<file path="config.mk">
export PLATFORM = ihp-sg13g2
export DESIGN_NAME = cp0_exc_ctrl
export DESIGN_NICKNAME = d
export VERILOG_FILES = /design/src/rtl/cp0_pkg.sv /design/src/rtl/cp0_exc_prio.sv /design/src/rtl/cp0_exc_ctrl.sv
export SDC_FILE = /design/constraint.sdc
export NUM_CORES = 1
export LEC_CHECK = 0
export ABC_AREA = 1
export BUFFER_PORTS_ARGS = -buffer_cell sg13g2_buf_1
export CORE_ASPECT_RATIO = 1.2
export CORE_MARGIN = 20
export CORE_UTILIZATION = 45
export DETAILED_ROUTE_END_ITERATION = 12
export PLACE_DENSITY = 0.77
export SETUP_SLACK_MARGIN = 0.3
export SYNTH_ARGS = -nofsm -noshare
export SYNTH_HDL_FRONTEND = slang
export SYNTH_SLANG_ARGS = --single-unit
</file>
<file path="constraint.sdc">
create_clock -name clk -period 1.6 [get_ports clk]
set_input_delay 0.4 -clock clk [delete_from_list [all_inputs] [get_ports clk]]
set_output_delay 0.4 -clock clk [all_outputs]
set_load 0.05 [all_outputs]
</file>
<file path="src/rtl/cp0_pkg.sv">
// rtl/cp0_pkg.sv - shared constants and types for the CP0 exception controller
package cp0_pkg;

    // Cause.ExcCode values
    localparam logic [4:0] EXC_INT  = 5'd0;
    localparam logic [4:0] EXC_ADEL = 5'd4;
    localparam logic [4:0] EXC_ADES = 5'd5;
    localparam logic [4:0] EXC_SYS  = 5'd8;
    localparam logic [4:0] EXC_BP   = 5'd9;
    localparam logic [4:0] EXC_RI   = 5'd10;
    localparam logic [4:0] EXC_OV   = 5'd12;

    // ex_flags bit indices; bit order is also the priority order below the interrupt
    localparam int NUM_EX_FLAGS = 7;
    localparam int FLG_ADEL_IF  = 0;
    localparam int FLG_RI       = 1;
    localparam int FLG_OV       = 2;
    localparam int FLG_SYS      = 3;
    localparam int FLG_BP       = 4;
    localparam int FLG_ADEL_LD  = 5;
    localparam int FLG_ADES     = 6;

    // Cause field bit positions
    localparam int CAUSE_BD     = 31;
    localparam int CAUSE_IP_HI  = 15;
    localparam int CAUSE_IP_LO  = 8;
    localparam int CAUSE_EXC_HI = 6;
    localparam int CAUSE_EXC_LO = 2;

    typedef enum logic [1:0] {
        RUN  = 2'd0,
        EXC  = 2'd1,
        ERET = 2'd2
    } cp0_state_t;

    // Source for BadVAddr on a take
    typedef enum logic [1:0] {
        BV_NONE = 2'd0,
        BV_PC   = 2'd1,
        BV_DATA = 2'd2
    } bv_sel_t;

endpackage

</file>
<file path="src/rtl/cp0_exc_prio.sv">
// rtl/cp0_exc_prio.sv - fixed-priority exception/interrupt winner select
// Ports:
//   int_req      in   pending enabled interrupt (highest priority)
//   ex_flags     in   synchronous exception flags from commit
//   take         out  some source is requesting a take
//   exc_code     out  ExcCode of the winner
//   badvaddr_sel out  which value BadVAddr captures for the winner
module cp0_exc_prio
    import cp0_pkg::*;
(
    input  logic                    int_req,
    input  logic [NUM_EX_FLAGS-1:0] ex_flags,
    output logic                    take,
    output logic [4:0]              exc_code,
    output bv_sel_t                 badvaddr_sel
);

    always_comb begin
        take         = 1'b1;
        exc_code     = EXC_INT;
        badvaddr_sel = BV_NONE;
        if (int_req) begin
            exc_code = EXC_INT;
        end else if (ex_flags[FLG_ADEL_IF]) begin
            exc_code     = EXC_ADEL;
            badvaddr_sel = BV_PC;
        end else if (ex_flags[FLG_RI]) begin
            exc_code = EXC_RI;
        end else if (ex_flags[FLG_OV]) begin
            exc_code = EXC_OV;
        end else if (ex_flags[FLG_SYS]) begin
            exc_code = EXC_SYS;
        end else if (ex_flags[FLG_BP]) begin
            exc_code = EXC_BP;
        end else if (ex_flags[FLG_ADEL_LD]) begin
            exc_code     = EXC_ADEL;
            badvaddr_sel = BV_DATA;
        end else if (ex_flags[FLG_ADES]) begin
            exc_code     = EXC_ADES;
            badvaddr_sel = BV_DATA;
        end else begin
            take = 1'b0;
        end
    end

endmodule

</file>
<file path="src/rtl/cp0_exc_ctrl.sv">
// rtl/cp0_exc_ctrl.sv - CP0 Cause/EPC/BadVAddr/EXL owner with flush and fetch redirect
// Ports:
//   clk, reset (sync, active-low)
//   ex_valid, ex_flags, ex_pc, ex_bd, ex_badvaddr, eret  commit-stage inputs
//   hw_int, status_ie, status_im                           interrupt sources/masks
//   cause_we, cause_wdata                                  MTC0 Cause (IP[1:0] only)
//   cause, epc, badvaddr, exl                              architectural state
//   flush, redirect_valid, redirect_pc, busy               pipeline control
module cp0_exc_ctrl
    import cp0_pkg::*;
#(
    parameter logic [31:0] EXC_VECTOR = 32'hBFC0_0380,
    parameter int          NUM_HW_INT = 6
) (
    input  logic                    clk,
    input  logic                    reset,
    input  logic                    ex_valid,
    input  logic [NUM_EX_FLAGS-1:0] ex_flags,
    input  logic [31:0]             ex_pc,
    input  logic                    ex_bd,
    input  logic [31:0]             ex_badvaddr,
    input  logic                    eret,
    input  logic [NUM_HW_INT-1:0]   hw_int,
    input  logic                    status_ie,
    input  logic [7:0]              status_im,
    input  logic                    cause_we,
    input  logic [31:0]             cause_wdata,
    output logic [31:0]             cause,
    output logic [31:0]             epc,
    output logic [31:0]             badvaddr,
    output logic                    exl,
    output logic                    flush,
    output logic                    redirect_valid,
    output logic [31:0]             redirect_pc,
    output logic                    busy
);

    cp0_state_t            state_q, state_d;
    logic [NUM_HW_INT-1:0] ip_hw_q;
    logic [1:0]            ip_sw_q;
    logic                  bd_q;
    logic [4:0]            exc_code_q;
    logic [31:0]           epc_q;
    logic [31:0]           badvaddr_q;
    logic                  exl_q;

    logic [7:0]  ip;
    logic        int_req;
    logic        prio_take;
    logic [4:0]  prio_code;
    bv_sel_t     prio_bv_sel;
    logic        take_exc;
    logic        take_eret;

    // Only Cause[9:8] are writable by software
    logic unused_cause_wdata;
    assign unused_cause_wdata = ^{cause_wdata[31:10], cause_wdata[7:0]};

    assign ip      = {ip_hw_q, ip_sw_q};
    assign int_req = status_ie & ~exl_q & (|(ip & status_im));

    cp0_exc_prio u_prio (
        .int_req      (int_req),
        .ex_flags     (ex_flags),
        .take         (prio_take),
        .exc_code     (prio_code),
        .badvaddr_sel (prio_bv_sel)
    );

    // Commit-slot inputs only matter in RUN; an exception suppresses a same-cycle ERET
    assign take_exc  = (state_q == RUN) & ex_valid & prio_take;
    assign take_eret = (state_q == RUN) & ex_valid & eret & ~prio_take;

    always_ff @(posedge clk) begin
        if (!reset) begin
            state_q    <= RUN;
            ip_hw_q    <= '0;
            ip_sw_q    <= 2'b00;
            bd_q       <= 1'b0;
            exc_code_q <= 5'd0;
            epc_q      <= 32'd0;
            badvaddr_q <= 32'd0;
            exl_q      <= 1'b0;
        end else begin
            state_q <= state_d;
            ip_hw_q <= hw_int;
            if (cause_we) begin
                ip_sw_q <= cause_wdata[9:8];
            end
            if (take_exc) begin
                exc_code_q <= prio_code;
                // Nested takes keep the original return point
                if (!exl_q) begin
                    epc_q <= ex_bd ? (ex_pc - 32'd4) : ex_pc;
                    bd_q  <= ex_bd;
                end
                exl_q <= 1'b1;
                case (prio_bv_sel)
                    BV_PC:   badvaddr_q <= ex_pc;
                    BV_DATA: badvaddr_q <= ex_badvaddr;
                    default: ;
                endcase
            end else if (take_eret) begin
                exl_q <= 1'b0;
            end
        end
    end

    always_comb begin
        state_d        = state_q;
        flush          = 1'b0;
        redirect_valid = 1'b0;
        redirect_pc    = 32'd0;
        case (state_q)
            RUN: begin
                if (take_exc) begin
                    state_d = EXC;
                end else if (take_eret) begin
                    state_d = ERET;
                end
            end
            EXC: begin
                flush          = 1'b1;
                redirect_valid = 1'b1;
                redirect_pc    = EXC_VECTOR;
                state_d        = RUN;
            end
            ERET: begin
                flush          = 1'b1;
                redirect_valid = 1'b1;
                redirect_pc    = epc_q;
                state_d        = RUN;
            end
            default: state_d = RUN;
        endcase
    end

    assign cause    = {bd_q, 15'd0, ip_hw_q, ip_sw_q, 1'b0, exc_code_q, 2'b00};
    assign epc      = epc_q;
    assign badvaddr = badvaddr_q;
    assign exl      = exl_q;
    assign busy     = (state_q != RUN);

endmodule

</file>
==> results of run 1 <==
## per-layer routing
layer / track usage [%] / part of all wire, % / vias to the layer above
Metal2: 27.7 / 51 / 2808
Metal4: 0.226 / 8.5 / 0
Metal5: 0 / 0 / -
Metal3: 16.2 / 40 / 368
Metal1: - / - / 2831
## path summary, 6_finish.rpt
path,cells after the start,endpoint,startpoint
worst max-delay path,14,epc[29]$_SDFFE_PN0P_,ip_hw_q[1]$_SDFF_PN0_
worst min-delay path,3,ip_hw_q[0]$_SDFF_PN0_,hw_int[0]
worst max register to register,14,epc[29]$_SDFFE_PN0P_,ip_hw_q[1]$_SDFF_PN0_
worst min register to register,2,badvaddr[26]$_SDFFE_PN0P_,badvaddr[26]$_SDFFE_PN0P_
## registers in the layout, indices dropped and copies added (netlist names)
name / cells
badvaddr: 32
epc: 32
ip_hw_q: 6
exc_code_q: 4
ip_sw_q: 2
state_q: 2
bd_q: 1
exl: 1
## through the flow
step	total power [mW]	std cells	TNS, ps
floorplan	3.62	739	0
global route	6.52	1048	-1920
finish	6.35	1048	-108
CTS	6.16	1029	0
detailed placement	3.91	993	-5740
global placement	3.89	993	-5010
## power groups by stage
stage | Combinational (mW) | Clock [mW] | Sequential [mW]
floorplan | 0.428 | 0 | 3.19
global placement | 0.930 | 0 | 2.96
detailed placement | 0.940 | 0 | 2.97
CTS | 1.05 | 2.16 | 2.95
finish | 1.22 | 2.17 | 2.96
global route | 1.30 | 2.25 | 2.97
## logic make-up after synthesis
kind of cell,after synthesis,share of synthesized area (%)
other,2,0.170
buffers and inverters,150,11.2
xor gates and xnor gates,12,2.05
AOI/OAI and AO/OA,158,17.2
and+or+nand+nor,240,23.3
DFF,80,46.0
## layout make-up
class	count	share of cell area, %
clock buffers	17	5.12
flip-flops and latches	80	26.8
tie cells	99	4.91
repair buffers	349	31.0
multi-input cells	410	28.5
inverters	93	3.75
## cell usage in the layout (no fill, tap or decap)
cell type  count
nand2b_1       5
inv_2          2
a21oi_2       11
nor2b_1        8
and2_1         3
inv_4          2
inv_1         88
nand3_1       12
buf_1        238
nor2b_2       15
nand4_1        2
buf_2         14
dfrbpq_2       4
nor2_2        41
nor3_2        33
nor3_1        10
nor4_1         5
nand2_2       26
o21ai_1       85
a21oi_1       57
dfrbpq_1      76
xor2_1         4
buf_16        41
nor2_1        27
buf_4         17
buf_8         56
xnor2_1        8
nand2_1       51
nand3b_1       2
tielo         19
inv_16         1
a221oi_1       5
tiehi         80
## worst reg2reg max path: stages (launching register included)
cell and delay (ps):
dfrbpq_2 190, nand2_2 40, nand2_2 50, a221oi_1 140, nand2_1 120, nand3_1 90
buf_1 90, nand3_1 110, buf_2 120, nand3_1 70, buf_8 130, inv_16 60
buf_16 80, o21ai_1 140, a21oi_1 80
## repair_timing
| action | 4_1_cts | 5_1_grt |
|---|---|---|
| setup buffers | 19 | 19 |
| pin swaps | 28 | 42 |
| endpoints found under the setup margin | 100 | 105 |
| resized for setup | 196 | 125 |
==> impl_metrics.yaml, run 1 <==
sta:
  slew_headroom_pct: 89.4
  hold_viol_final: 0
  min_period_ps: 1650
  rsz0062_at_grt: "true"
  slew_violations: 0
  fmax_mhz: 606
  finalSetupViolations: 3
  drv_fanout: 1
  skew_ps: 4.13
  tightest_slew_ps: 265
  worst_hold_slack_ps: 263
  fin_ws_ps: -49.5
  timing.final.crit_share_pct: 103
floorplanning:
  num_rows: 39
  tap_cells: 0
  die-area_um2: 31600
  ios: 256
  die_w_um: 166
  core_um2: 18500
  initial_utilization_pct: 46.1
  dieHeight_um: 191
power:
  power.density_nw_per_um2: 434
  comb_power_share_pct: 19.3
  seq_power_share_pct: 46.6
  power.switching_mw: 1.52
  ir_worst_vdd_mv: 12.9
  power_frac_clock_pct: 34.1
  p_int_mw: 4.83
  switching_share_pct: 24.0
  cellLeakagePower_nw: 394
status:
  status: "finished with violations"
  violations: "fanout limit, setup timing"
clock_network:
  cts_max_path_buffers: 2
  cts_tree: "built"
  clock-root-buffer: "buf_8"
  path_clk_slew_ps: 30
  clkLatencyLatePin_ps: 300
  cts.sinks: 80
  htreeDepth: 4
  cts_buffers: 17
  cts_hold_buf: 0
layout:
  design_area_um2: 14600
  drive_above_1_share_pct: 25.1
  final_core_util_pct: 79.3
  final_nets: 1174
  fillers: 689
  antenna_cells: 0
  syn_to_final_growth_pct: 72.0
  seqCellArea_um2: 3930
  multiInputGateArea_um2: 4170
placed_design:
  hpwl_um: 19500
  dpl_cell_area_um2: 11400
  gp_congestion: 0.566
  dpl_worst_slack_ps: -182
  portBuffers: 206
job:
  drv_cap: 0
yosys:
  netlist_top_cells_area: "dfrbpq_1, o21ai_1, a21oi_1"
  synth-warning-count: 1
  synth-seq-cells: 80
  yosysMostFrequentCell: "inv_1"
  syn-cell-area_um2: 8510
  postSynthCellCount: 642
  yosysTopAreaCellShare_pct: 46.0
  yosysSeqAreaShare_pct: 46.0
  ys_types: 29
  synth_top_area_cell: "dfrbpq_1"
  syn_area_per_cell_um2: 13.3
  ys_top_cells_by_count: "inv_1, o21ai_1, dfrbpq_1"
  synth_flop_cell: "dfrbpq_1"
routing:
  routed-via-count: 6007
  drtIter0Drc: 530
  drc: 0
  metal4_wirelength_um: 2610
  wl_metal2_um: 15700
  route.antenna.remaining_nets: 0
  via_per_inst: 5.73
  dr_wl_metal3_um: 12400
  drt_first_pass_iters: 4
  wl_per_cell_um: 29.3
  routed_wl_um: 30700
global_route:
  grt_pass1_vias: 5243
  track_usage_pct: 10.8
  overflow: 0
  grt_max_degree: 17
  grt_pass1_wl_um: 37500
  antenna_found_initial: 0
setup_path:
  path_common_cell: "nand3_1"
  cp_slowest_cell: "dfrbpq_2"
  rrSetupSlack_ps: -50
  cp_top_family: "simple AND/OR/NAND/NOR gates"
  cp_num_buf_inv: 5
  crit_required_ps: 1760
  cp_max_fo: 8
  cp_cell_sequence: "nand2_2 -> nand2_2 -> a221oi_1 -> nand2_1 -> nand3_1 -> buf_1 -> nand3_1 -> buf_2 -> nand3_1 -> buf_8 -> inv_16 -> buf_16 -> o21ai_1 -> a21oi_1"
  critPathKind: "reg2reg"
  cp-end-kind: "flop"
  startpoint_type: "flop"
  crit_arrival_ps: 1810
  slowest_delay_ps: 190
min_path:
  hp-class: "in2reg"
(Power assumes the default switching activity.)
==> inputs of run 2 (changes only) <==
clock period = 2.1 ns   (was 1.6 ns; I/O delays follow)
==> run 2 against run 1 <==
  * The run ends with fanout limit unresolved
  * Largest power group unchanged
  * Total power decreased by 28%
  * Via count decreased by 19%
  * Critical endpoint is now redirect_pc[23]
  * Hold slack improved by 24 ps
  * Die area is the same
  * Final cell count is 7.3% lower
  * Clock skew rose by 3.7 ps
  * Register-to-register slack improved by 580 ps
  * Critical path type is now reg2out
  * Clock-buffer cell count is the same
  * Largest cell class is now sequential cells
  * Highest routed layer is now Metal5
  * Clock power is 25% lower
  * Sequential share of layout area rose by 6.9 points
  * First-iteration DRC count shrank 57%
==> impl_metrics.yaml, run 2 (synthesized netlist as in run 1, its figures left out) <==
status:
  status: "finished with violations"
  violations: "fanout limit"
routing:
  dr_wl_metal3_um: 9910
  wl_per_cell_um: 23.1
  drt_first_pass_iters: 4
  metal4_wirelength_um: 975
  drtIter0Drc: 227
  routed-via-count: 4884
  via_per_inst: 5.03
  wl_metal2_um: 11600
  route.antenna.remaining_nets: 0
  routed_wl_um: 22400
  drc: 0
power:
  cellLeakagePower_nw: 474
  power.density_nw_per_um2: 391
  ir_worst_vdd_mv: 9.19
floorplanning:
  ios: 256
  dieHeight_um: 191
  die-area_um2: 31600
  initial_utilization_pct: 46.1
  die_w_um: 166
  num_rows: 39
  core_um2: 18500
  tap_cells: 0
setup_path:
  path_common_cell: "buf_1"
  r2r_cells: 12
  crit_required_ps: 1570
  critPathKind: "reg2out"
  cp_cell_sequence: "inv_1 -> nand2_2 -> buf_1 -> buf_1 -> o21ai_1 -> buf_2"
  cp-end-kind: "output pin"
  slowest_delay_ps: 180
  cp_num_buf_inv: 4
  startpoint_type: "flop"
  worstReg2RegStart: "ip_sw_q[1]$_SDFFE_PN0P_"
  cp_slowest_cell: "dfrbpq_1"
  cp_top_family: "buffers and inverters"
  r2r_end: "badvaddr[1]$_SDFFE_PN0P_"
  cp_max_fo: 8
  rrSetupSlack_ps: 530
  crit_arrival_ps: 1170
clock_network:
  cts_buffers: 17
  clock-root-buffer: "buf_8"
  htreeDepth: 4
  cts_tree: "built"
  clkLatencyLatePin_ps: 300
  cts_max_path_buffers: 2
  cts.sinks: 80
  path_clk_slew_ps: 30
sta:
  fmax_mhz: 588
  slew_violations: 0
  min_period_ps: 1700
  fin_setup_tns_ps: 0
  finalSetupViolations: 0
  hold_viol_final: 0
  slew_headroom_pct: 86.9
  tightest_slew_ps: 330
  drv_fanout: 1
  rsz0062_at_grt: "true"
  worst_hold_slack_ps: 287
  skew_ps: 7.86
  timing.final.crit_share_pct: 80.9
placed_design:
  gp_congestion: 0.562
  hpwl_um: 18800
  portBuffers: 206
  dpl_cell_area_um2: 10800
min_path:
  worstHoldPathCells: 2
  min_delay_worst_endpoint: "badvaddr[10]$_SDFFE_PN0P_"
  min_from: "badvaddr[10]$_SDFFE_PN0P_"
  hp-class: "reg2reg"
layout:
  seqCellArea_um2: 3920
  syn_to_final_growth_pct: 36.4
  antenna_cells: 0
  fillers: 1057
  design_area_um2: 11600
  layout_common_cells: "buf_1, inv_1, o21ai_1"
  final_nets: 1097
  multiInputGateArea_um2: 3630
  final_common_cell: "buf_1"
  drive_above_1_share_pct: 6.59
global_route:
  grt_max_degree: 17
  track_usage_pct: 9.28
  antenna_found_initial: 0
  grt_pass1_vias: 4883
  grt_pass1_wl_um: 32500
  overflow: 0
job:
  drv_cap: 0
[run 2: cell types whose count changed in the layout (fill, tap and decap cells not counted), moves of 10 or more]
cell / change
a21oi_1: +10
a21oi_2: -10
buf_16: -25
buf_2: +12
buf_4: -15
buf_8: -52
nand2_1: +21
nand2_2: -21
nor2_1: +38
nor2_2: -38
nor2b_1: +14
nor2b_2: -14
nor3_1: +30
nor3_2: -30
[run 2: final cells by class]
type / count / area share (%)
Inverter: 93 / 4.44
Multi-Input combinational cell: 410 / 31.2
Clock buffer: 17 / 6.45
Tie cell: 99 / 6.19
Sequential cell: 80 / 33.7
Timing Repair Buffer: 272 / 17.9
[run 2: report_power, final]
group          internal [mW]  total, mW  switching [mW]
Combinational          0.181      0.682           0.500
Sequential              2.20       2.24          0.0409
Clock                   1.14       1.62           0.483
[run 2: worst max path at each step]
stage               cells past startpoint                        to               startpoint  slack [ps]
global route                            6           redirect_pc[23]  state_q[0]$_SDFFE_PN0P_         290
finish                                  6           redirect_pc[23]  state_q[0]$_SDFFE_PN0P_         400
detailed placement                     13  badvaddr[4]$_SDFFE_PN0P_             status_im[2]          80
floorplan                              10      epc[31]$_SDFFE_PN0P_                 ex_pc[7]         490
CTS                                     6           redirect_pc[10]  state_q[0]$_SDFFE_PN0P_         290
global placement                       13  badvaddr[6]$_SDFFE_PN0P_             status_im[2]          90
[run 2: timing repair]
action / in CTS / in global routing
resized for setup: 11 / 16
setup buffers: 0 / 2
pin swaps: 0 / 1
cloned: 0 / 0
hold buffers: 0 / 0
endpoints found under the setup margin: 11 / 53
[run 2: per-stage QoR]
stage                     util (%)  total power, mW  worst slack [ps]  instances
after global placement        58.4             2.92              85.7        952
after floorplan                  -             2.73               487        739
after detailed placement      58.4             2.93              75.5        952
after CTS                     62.6             4.57               291        969
final                         62.9             4.55               400        971
after global routing          62.9             4.70               287        971
[run 2: routing by layer]
metal / track usage [%] / up-vias / part of all wire [%]
Metal3: 14.7 / 125 / 44
Metal4: 0.480 / 2 / 4.3
Metal5: 0 / - / 0.027
Metal1: - / 2675 / -
Metal2: 22.8 / 2082 / 51
[run 2: worst min-delay path, delay by kind of cell (launching register included)]
family             cells  cell delay [ps]
DFF                    1              170
AOI/OAI and AO/OA      1               40
and+or+nand+nor        1               40
==> inputs of run 3 (changes only) <==
clock period = 1.58 ns   (was 2.1 ns; I/O delays follow)
==> run 3 against run 2 <==
  * The run ends with fanout limit, setup timing unresolved
  * Clock power increased by 35%
  * Clock skew up 5.8 ps
  * Global-route usage is 1.7 points higher
  * Register-to-register slack got worse by 650 ps
  * Via count is 23% higher
  * First-iteration DRC count up 110%
  * Cell area grew 23%
  * Core utilization is 14 points higher
  * Final cell count grew 8.5%
  * Flip-flop and latch count unchanged
  * Sequential power is 34% higher
  * Largest cell class is now non-clock buffers
==> impl_metrics.yaml, run 3 (synthesized netlist as in run 1, its figures left out) <==
status:
  status: "finished with violations"
  violations: "fanout limit, setup timing"
power:
  cellLeakagePower_nw: 400
  ir_worst_vdd_mv: 18.1
  power.density_nw_per_um2: 448
layout:
  layout_common_cells: "buf_1, inv_1, o21ai_1"
  final_core_util_pct: 77.2
  syn_to_final_growth_pct: 67.4
  final_common_cell: "buf_1"
  drive_above_1_share_pct: 23.1
  final_nets: 1180
  antenna_cells: 0
floorplanning:
  tap_cells: 0
  initial_utilization_pct: 46.1
  dieHeight_um: 191
  num_rows: 39
  die-area_um2: 31600
  die_w_um: 166
  ios: 256
  core_um2: 18500
sta:
  fmax_mhz: 590
  hold_viol_final: 0
  tightest_slew_ps: 268
  skew_ps: 13.6
  rsz0062_at_grt: "true"
  slew_headroom_pct: 89.3
  slew_violations: 0
  drv_fanout: 1
  min_period_ps: 1700
  finalSetupViolations: 31
  fin_ws_ps: -116
  timing.final.crit_share_pct: 107
  fin_setup_tns_ps: -1120
job:
  drv_cap: 0
min_path:
  worstHoldPathCells: 3
  min_from: "hw_int[2]"
  min_delay_worst_endpoint: "ip_hw_q[2]$_SDFF_PN0_"
  hp-class: "in2reg"
routing:
  via_per_inst: 5.69
  routed-via-count: 5994
  drt_first_pass_iters: 4
  routed_wl_um: 30600
  drc: 0
  route.antenna.remaining_nets: 0
  drtIter0Drc: 473
  wl_per_cell_um: 29.0
placed_design:
  gp_congestion: 0.571
  hpwl_um: 19500
  portBuffers: 206
clock_network:
  cts_tree: "built"
  htreeDepth: 4
  cts.sinks: 80
  path_clk_slew_ps: 30
  clkLatencyLatePin_ps: 300
  cts_buffers: 17
  clock-root-buffer: "buf_8"
  cts_max_path_buffers: 2
global_route:
  antenna_found_initial: 0
  grt_pass1_vias: 5383
  grt_max_degree: 17
  overflow: 0
  grt_pass1_wl_um: 38200
  track_usage_pct: 11.0
setup_path:
  worstReg2RegStart: "ip_hw_q[0]$_SDFF_PN0_"
  crit_required_ps: 1750
  crit_arrival_ps: 1870
  rrSetupSlack_ps: -120
  r2r_cells: 15
  r2r_end: "state_q[1]$_SDFFE_PP0P_"
  startpoint_type: "flop"
  cp_max_fo: 3
  critPathKind: "reg2reg"
  cp-end-kind: "flop"
[run 3: critical path: stages (launching register included)]
cell and delay (ps):
dfrbpq_2 190, nand2_2 50, nand2_2 50, a221oi_1 110, nand2_1 130, nand3_1 100
buf_2 100, nand3_1 190, buf_1 130, buf_1 80, buf_1 70, buf_1 80
buf_1 90, buf_1 70, buf_2 70, nor3_2 60
[run 3: how the worst max path moves through the flow]
stage / end / slack [ps] / startpoint / cells past startpoint
finish: state_q[1]$_SDFFE_PP0P_ / -120 / ip_hw_q[0]$_SDFF_PN0_ / 15
detailed placement: badvaddr[4]$_SDFFE_PN0P_ / -180 / status_im[1] / 12
global placement: badvaddr[4]$_SDFFE_PN0P_ / -160 / status_im[2] / 13
CTS: badvaddr[4]$_SDFFE_PN0P_ / 160 / ip_hw_q[2]$_SDFF_PN0_ / 13
floorplan: epc[31]$_SDFFE_PN0P_ / 100 / ex_pc[7] / 10
global route: state_q[1]$_SDFFE_PP0P_ / -210 / ip_hw_q[0]$_SDFF_PN0_ / 15
[run 3: per-stage QoR]
step | instance area, um2 | setup WS (ps) | hold slack, ps | total power, mW | std cells
5_1_grt | 14300 | -207 | 202 | 6.58 | 1054
4_1_cts | 13500 | 159 | 222 | 6.22 | 1031
3_5_place_dp | 11400 | -182 | 284 | 3.95 | 998
6_report | 14300 | -116 | 236 | 6.39 | 1054
2_1_floorplan | 9480 | 97.4 | 307 | 3.67 | 739
3_3_place_gp | 11400 | -162 | 278 | 3.93 | 998
[run 3: per-layer routing]
metal	up-vias	wire length [um]	part of all wire [%]	GRT usage, %
Metal1	2856	-	-	-
Metal2	2778	16100	52	28.4
Metal3	360	12100	39	16.1
Metal4	0	2500	8.2	0.607
Metal5	-	0	0	0
[run 3: what timing repair did]
| item | 4_1_cts | 5_1_grt |
|---|---|---|
| hold buffers | 0 | 0 |
| setup endpoints to repair | 104 | 108 |
| cloned | 0 | 0 |
| resized for setup | 212 | 66 |
| pin swaps | 20 | 30 |
| setup buffers | 16 | 23 |
[run 3: power by group]
part | total (mW) | internal (mW) | switching (mW)
registers | 3.00 | 2.93 | 0.0672
clock network | 2.19 | 1.51 | 0.671
logic | 1.20 | 0.426 | 0.777
[run 3: layout make-up]
type / instances / area, um2
multi-input combinational: 410 / 4090
inverter: 93 / 537
sequential: 80 / 3930
timing repair buffer: 355 / 4240
tie: 99 / 719
fill: 758 / 4210
clock buffer: 17 / 749
